==> src/rtl/lieat_exu_com_trapseq_if.sv <==
// Interface for the trap/return sequencer: commit request, CSR file port and IFU redirect.
// The master modport is the sequencer's view; slave is the view of its environment.
interface lieat_exu_com_trapseq_if #(
    parameter int XLEN = 32
);
    logic            trap_valid;
    logic [XLEN-1:0] trap_pc;
    logic [XLEN-1:0] trap_cause;
    logic            mret_valid;
    logic            req_ready;
    logic            busy;
    logic            csr_ena;
    logic            csr_write;
    logic            csr_read;
    logic [11:0]     csr_idx;
    logic [XLEN-1:0] csr_wdata;
    logic [11:0]     csr_idx2;
    logic [XLEN-1:0] csr_wdata2;
    logic [XLEN-1:0] csr_rdata;
    logic            flush_valid;
    logic [XLEN-1:0] flush_pc;
    logic            flush_ready;

    modport master (
        input  trap_valid, trap_pc, trap_cause, mret_valid, csr_rdata, flush_ready,
        output req_ready, busy, csr_ena, csr_write, csr_read, csr_idx, csr_wdata,
               csr_idx2, csr_wdata2, flush_valid, flush_pc
    );

    modport slave (
        output trap_valid, trap_pc, trap_cause, mret_valid, csr_rdata, flush_ready,
        input  req_ready, busy, csr_ena, csr_write, csr_read, csr_idx, csr_wdata,
               csr_idx2, csr_wdata2, flush_valid, flush_pc
    );
endinterface

==> src/rtl/lieat_exu_com_trapseq.sv <==
// Trap entry / MRET sequencer: drives a fixed mepc/mcause/mstatus/mtvec CSR
// read-modify-write sequence and then a one-shot redirect to the IFU.
module lieat_exu_com_trapseq #(
    parameter int         XLEN           = 32,
    parameter logic [1:0] MSTATUS_RSTMPP = 2'b11
) (
    input logic                     clk,
    input logic                     rst,
    lieat_exu_com_trapseq_if.master bus
);
    localparam logic [11:0] CSR_MSTATUS = 12'h300;
    localparam logic [11:0] CSR_MTVEC   = 12'h305;
    localparam logic [11:0] CSR_MEPC    = 12'h341;
    localparam logic [11:0] CSR_MCAUSE  = 12'h342;

    typedef enum logic [2:0] {
        IDLE,
        T_EPC,
        RD_ST,
        WR_ST,
        RD_TVEC,
        RD_EPC,
        REDIR
    } state_t;

    state_t          state_q, state_d;
    logic            is_trap_q;
    logic [XLEN-1:0] pc_q, cause_q, st_q, target_q;
    logic            accept;
    logic [XLEN-1:0] st_new;
    logic [XLEN-1:0] tvec_base, tvec_off, tvec_target;

    assign accept = (state_q == IDLE) & (bus.trap_valid | bus.mret_valid);

    always_ff @(posedge clk or posedge rst) begin
        if (rst) state_q <= IDLE;
        else     state_q <= state_d;
    end

    always_ff @(posedge clk or posedge rst) begin
        if (rst) begin
            is_trap_q <= 1'b0;
            pc_q      <= '0;
            cause_q   <= '0;
            st_q      <= '0;
            target_q  <= '0;
        end else begin
            if (accept) begin
                is_trap_q <= bus.trap_valid;
                pc_q      <= bus.trap_pc;
                cause_q   <= bus.trap_cause;
            end
            if (state_q == RD_ST)
                st_q <= bus.csr_rdata;
            if (state_q == RD_TVEC)
                target_q <= tvec_target;
            else if (state_q == RD_EPC)
                target_q <= {bus.csr_rdata[XLEN-1:1], 1'b0};
        end
    end

    // Vectored mode only applies to interrupts; exceptions always land on the base.
    always_comb begin
        tvec_base   = {bus.csr_rdata[XLEN-1:2], 2'b00};
        tvec_off    = {cause_q[XLEN-3:0], 2'b00};
        tvec_target = tvec_base;
        if (bus.csr_rdata[1:0] == 2'b01 && cause_q[XLEN-1])
            tvec_target = tvec_base + tvec_off;
    end

    always_comb begin
        st_new = st_q;
        if (is_trap_q) begin
            st_new[7]     = st_q[3];
            st_new[3]     = 1'b0;
            st_new[12:11] = MSTATUS_RSTMPP;
        end else begin
            st_new[3]     = st_q[7];
            st_new[7]     = 1'b1;
            st_new[12:11] = 2'b11;
        end
    end

    always_comb begin
        state_d         = state_q;
        bus.req_ready   = 1'b0;
        bus.busy        = 1'b1;
        bus.csr_ena     = 1'b0;
        bus.csr_write   = 1'b0;
        bus.csr_read    = 1'b0;
        bus.csr_idx     = 12'h000;
        bus.csr_wdata   = '0;
        bus.csr_idx2    = 12'h000;
        bus.csr_wdata2  = '0;
        bus.flush_valid = 1'b0;
        bus.flush_pc    = '0;
        case (state_q)
            IDLE: begin
                bus.req_ready = 1'b1;
                bus.busy      = 1'b0;
                if (bus.trap_valid)      state_d = T_EPC;
                else if (bus.mret_valid) state_d = RD_ST;
            end
            T_EPC: begin
                bus.csr_ena    = 1'b1;
                bus.csr_write  = 1'b1;
                bus.csr_idx    = CSR_MEPC;
                bus.csr_wdata  = {pc_q[XLEN-1:1], 1'b0};
                bus.csr_idx2   = CSR_MCAUSE;
                bus.csr_wdata2 = cause_q;
                state_d        = RD_ST;
            end
            RD_ST: begin
                bus.csr_ena  = 1'b1;
                bus.csr_read = 1'b1;
                bus.csr_idx  = CSR_MSTATUS;
                state_d      = WR_ST;
            end
            WR_ST: begin
                bus.csr_ena   = 1'b1;
                bus.csr_write = 1'b1;
                bus.csr_idx   = CSR_MSTATUS;
                bus.csr_wdata = st_new;
                state_d       = is_trap_q ? RD_TVEC : RD_EPC;
            end
            RD_TVEC: begin
                bus.csr_ena  = 1'b1;
                bus.csr_read = 1'b1;
                bus.csr_idx  = CSR_MTVEC;
                state_d      = REDIR;
            end
            RD_EPC: begin
                bus.csr_ena  = 1'b1;
                bus.csr_read = 1'b1;
                bus.csr_idx  = CSR_MEPC;
                state_d      = REDIR;
            end
            REDIR: begin
                bus.flush_valid = 1'b1;
                bus.flush_pc    = target_q;
                if (bus.flush_ready) state_d = IDLE;
            end
            default: state_d = IDLE;
        endcase
    end
endmodule

==> src/flat_wrapper.sv <==
// flat-port wrapper written by rule: the top's interface ports become plain ports
module lieat_exu_com_trapseq_flat 
#(
    parameter int         XLEN           = 32,
    parameter logic [1:0] MSTATUS_RSTMPP = 2'b11
)
  (clk, rst, bus_trap_valid, bus_trap_pc, bus_trap_cause, bus_mret_valid, bus_csr_rdata, bus_flush_ready, bus_req_ready, bus_busy, bus_csr_ena, bus_csr_write, bus_csr_read, bus_csr_idx, bus_csr_wdata, bus_csr_idx2, bus_csr_wdata2, bus_flush_valid, bus_flush_pc);
  lieat_exu_com_trapseq_if #(.XLEN(XLEN)) bus_i ();
  input logic clk;
  input logic rst;
  input wire logic [$bits(bus_i.trap_valid)-1:0] bus_trap_valid;
  input wire logic [$bits(bus_i.trap_pc)-1:0] bus_trap_pc;
  input wire logic [$bits(bus_i.trap_cause)-1:0] bus_trap_cause;
  input wire logic [$bits(bus_i.mret_valid)-1:0] bus_mret_valid;
  input wire logic [$bits(bus_i.csr_rdata)-1:0] bus_csr_rdata;
  input wire logic [$bits(bus_i.flush_ready)-1:0] bus_flush_ready;
  output wire logic [$bits(bus_i.req_ready)-1:0] bus_req_ready;
  output wire logic [$bits(bus_i.busy)-1:0] bus_busy;
  output wire logic [$bits(bus_i.csr_ena)-1:0] bus_csr_ena;
  output wire logic [$bits(bus_i.csr_write)-1:0] bus_csr_write;
  output wire logic [$bits(bus_i.csr_read)-1:0] bus_csr_read;
  output wire logic [$bits(bus_i.csr_idx)-1:0] bus_csr_idx;
  output wire logic [$bits(bus_i.csr_wdata)-1:0] bus_csr_wdata;
  output wire logic [$bits(bus_i.csr_idx2)-1:0] bus_csr_idx2;
  output wire logic [$bits(bus_i.csr_wdata2)-1:0] bus_csr_wdata2;
  output wire logic [$bits(bus_i.flush_valid)-1:0] bus_flush_valid;
  output wire logic [$bits(bus_i.flush_pc)-1:0] bus_flush_pc;
  assign bus_i.trap_valid = bus_trap_valid;
  assign bus_i.trap_pc = bus_trap_pc;
  assign bus_i.trap_cause = bus_trap_cause;
  assign bus_i.mret_valid = bus_mret_valid;
  assign bus_i.csr_rdata = bus_csr_rdata;
  assign bus_i.flush_ready = bus_flush_ready;
  assign bus_req_ready = bus_i.req_ready;
  assign bus_busy = bus_i.busy;
  assign bus_csr_ena = bus_i.csr_ena;
  assign bus_csr_write = bus_i.csr_write;
  assign bus_csr_read = bus_i.csr_read;
  assign bus_csr_idx = bus_i.csr_idx;
  assign bus_csr_wdata = bus_i.csr_wdata;
  assign bus_csr_idx2 = bus_i.csr_idx2;
  assign bus_csr_wdata2 = bus_i.csr_wdata2;
  assign bus_flush_valid = bus_i.flush_valid;
  assign bus_flush_pc = bus_i.flush_pc;
  lieat_exu_com_trapseq #(.XLEN(XLEN), .MSTATUS_RSTMPP(MSTATUS_RSTMPP)) u_core (.clk(clk), .rst(rst), .bus(bus_i));
endmodule
==> config.mk <==
export PLATFORM = asap7
export DESIGN_NAME = lieat_exu_com_trapseq_flat
export DESIGN_NICKNAME = d
export VERILOG_FILES = /design/src/rtl/lieat_exu_com_trapseq_if.sv /design/src/rtl/lieat_exu_com_trapseq.sv /design/src/flat_wrapper.sv
export SDC_FILE = /design/constraint.sdc
export NUM_CORES = 1
export LEC_CHECK = 0
export BUFFER_PORTS_ARGS = -buffer_cell BUFx3_ASAP7_75t_R
export CORE_UTILIZATION = 35
export CORNER = BC
export CTS_CLUSTER_SIZE = 12
export DETAILED_ROUTE_END_ITERATION = 12
export PLACE_DENSITY = 0.61
export SYNTH_ARGS = -nofsm -noshare
export SYNTH_HDL_FRONTEND = slang
export SYNTH_SLANG_ARGS = --single-unit
==> constraint.sdc <==
# times in ps, capacitances in fF
create_clock -name clk -period 310 [get_ports clk]
set_input_delay 62 -clock clk [delete_from_list [all_inputs] [get_ports clk]]
set_output_delay 62 -clock clk [all_outputs]
set_load 1 [all_outputs]
==> run metrics <==
status=finished clean; Reg2Reg Capture Point=u_core.target_q[28]$_DFFE_PP0P_; minimum clock period=298.7 ps; clk root buf=BUFx4; slack of the worst reg-to-reg path=11 ps; hold violation total from the final report=0; hold_ws=11.34 ps; clock sink count=128; worst hold start=bus_trap_cause[28]; Slew Limit Headroom=60.91%; Remaining Overflow, GRT=0; startpoint types=register; Via-to-Cell Ratio=6.691; Clock Latency Late Sink=63 ps; slowest stage delay, CP=43 ps; Seq pwr share=27.6%; Max Slew Vio Count=0; CTS buffer count=17; slowest CP cell=DFFASRHQNx1; Final GP Congestion=0.5555; Avg Inst Size Synth=0.1324 um^2; clock network power share=14.2%; H-tree lvl count=4; synthesized area=128.7 um^2; synth warn=1; nets@finish=1417; sequential element share of the synthesized area=37.69%; Synth area leader=DFFASRHQNx1; IO Count=227; Buffers on Ports=209; cell count of the worst reg-to-reg path=13; CTS tree=done; cts-stage hold buffer count=0; most numerous cell in the Yosys netlist=NAND2x1; Seq cells post-synth=128; Net Sw Power=1.879 mW; Worst EP arrival=356 ps; fin crit share=96.36%; clock-pin transition on the worst setup and hold timing paths=12 ps; Die W=21.18 um; leakage=93.08 nW; slew at the pin closest to its max-slew limit=125.1 ps; Placeable Area=361.3 um^2; Synth Instances=972; worst setup path class=register to register; Initial DRC Count=208; fraction of layout cells with a size suffix above 1=43.06%; DIE AREA=448.5 um^2; worst min-delay path class=input port to register; ys flop type=DFFASRHQNx1; DP Area=155.5 um^2; DRT Wirelength=3228 um; Pwr per Cell Area=31370 mW/mm^2; Setup Viol. Count Final=0; CP Data Required Time=367 ps; worst-path cell chain=INVx1 -> AND2x2 -> FAx1 -> INVx1 -> MAJx2 -> MAJx2 -> AO22x1 -> AOI211x1 -> OAI21x1 -> AO221x1 -> XNOR2x2 -> AO32x1 -> AO21x1; CTS Buffer Depth=2; max_cap viols=0; antenna viol nets, final=0; Core Rows=70; reg2reg start=u_core.cause_q[0]$_DFFE_PP0P_; asr flop ratio synth=100.0%; hpwl dp=2542 um; vias in the first global route=8939; CP endpoint kind=register; # DRC=0; pre-CTS WS=-11.22 ps; Tot GR Track Use=8.697%; Int Power=3.189 mW; Antenna Cells=0; die height=21.18 um; Routed WL per cell=2.202 um; final worst setup slack=11.29 ps; Hold Path End=u_core.cause_q[28]$_DFFE_PP0P_; top cells by area, synth=DFFASRHQNx1 (38%), NAND2x1 (10%), OA21x2 (8.3%), NOR2x1 (5.4%), XNOR2x2 (5.1%); Switching Share=37.08%; Fillers=1935; Starting Density=35.63%; hold depth=2; DR pass1 iterations=4; global-route wire length before repair=4917 um; Gate power share=58.2%; CP max FO=3; unrepaired setup endpoints after global routing=false; largest net degree at the start of global routing=61; via count=9809; final std cell area, no fill=161.6 um^2; P&R area growth vs syn=25.53%; top cell type's share of synthesized area=37.69%; skew final=4.000 ps; Yosys cell types=45; FMAX=3348 MHz; Peak supply drop=10.89 mV; Post-synth top cells=NAND2x1 (150), DFFASRHQNx1 (128), OA21x2 (105), INVx1 (98), NOR2x1 (79)
==> cells by family after synthesis <==
family	after synthesis	share of synthesized area, %
adders and majority gates	25	2.605
and+or+nand+nor	320	22.07
buffers and inverters	182	8.472
xor gates and xnor gates	51	6.433
other	2	0.06796
AOI/OAI and AO/OA	264	22.65
DFF	128	37.69
==> registers in the layout (all words and copies together), names as in the netlist <==
name and count:
u_core.cause_q 32, u_core.is_trap_q 1, u_core.pc_q 31, u_core.st_q 30
u_core.state_q 3, u_core.target_q 31
==> cell type report <==
cell class / count / area, um^2 / share of cell area, %
tie cells: 144 / 6.299 / 3.898
inverters: 99 / 4.432 / 2.743
flip-flops and latches: 128 / 48.52 / 30.03
clock inverters: 2 / 0.1604 / 0.09925
repair buffers: 265 / 23.65 / 14.64
well taps: 140 / 4.082 / 2.526
clock buffers: 28 / 5.220 / 3.230
multi-input cells: 660 / 69.23 / 42.84
==> critical path: cells and delay by family (launching register included) <==
family	cells	cell delay (ps)
DFF	1	43
xor gates and xnor gates	1	27
adders and majority gates	3	55
buffers and inverters	2	22
AOI/OAI and AO/OA	6	127
and+or+nand+nor	1	17
==> power groups by stage <==
stage	Clock (mW)	Sequential, mW	Combinational (mW)
3_3_place_gp	0	1.42	2.91
2_1_floorplan	0	1.39	2.35
5_1_grt	0.752	1.42	3.09
6_report	0.719	1.40	2.95
4_1_cts	0.731	1.40	2.95
3_5_place_dp	0	1.42	2.92
==> routing by layer <==
layer	routed length (um)	vias up	GRT usage, %
M5	189	0	3.817
M4	245	151	2.616
M1	-	3722	-
M6	0	0	0
M7	0	-	0
M2	1358	5383	20.94
M3	1434	553	15.65
==> placed cells by master (no fill, tap or decap), types with 24 or more instances in the layout <==
master         n
BUFx3        256
NAND2x1      150
DFFASRHQNx1  128
TIEHIx1      128
OA21x2       105
INVx1         93
NOR2x1        79
AO21x1        46
XNOR2x2       41
AND2x2        40
OA211x2       38
MAJx2         24
==> worst max-delay path by stage <==
stage,startpoint,end,slack [ps]
final,u_core.cause_q[0]$_DFFE_PP0P_,u_core.target_q[28]$_DFFE_PP0P_,11
after global routing,u_core.cause_q[0]$_DFFE_PP0P_,u_core.target_q[28]$_DFFE_PP0P_,0.5
after CTS,u_core.state_q[0]$_DFFE_PP0P_,bus_csr_wdata[28],4
after detailed placement,bus_csr_rdata[2],u_core.target_q[28]$_DFFE_PP0P_,-11
after global placement,bus_csr_rdata[2],u_core.target_q[28]$_DFFE_PP0P_,-12
after floorplan,rst,u_core.cause_q[0]$_DFFE_PP0P_,10
==> per-stage QoR <==
stage                     instances  util, %  setup TNS (ps)  total power [mW]
after global routing           1466    44.73               0             5.260
after CTS                      1463    44.64               0             5.088
after floorplan                1114        -               0             3.737
after detailed placement       1429    43.04          -16.26             4.343
after global placement         1429    43.04          -16.41             4.323
final                          1466    44.73               0             5.069
==> what timing repair did <==
item / CTS / global route
setup endpoints to repair: 42 / 36
pin swaps: 0 / 2
setup buffers: 4 / 3
gates resized for setup: 3 / 3
Note: power is estimated with default switching activity, not from simulation.
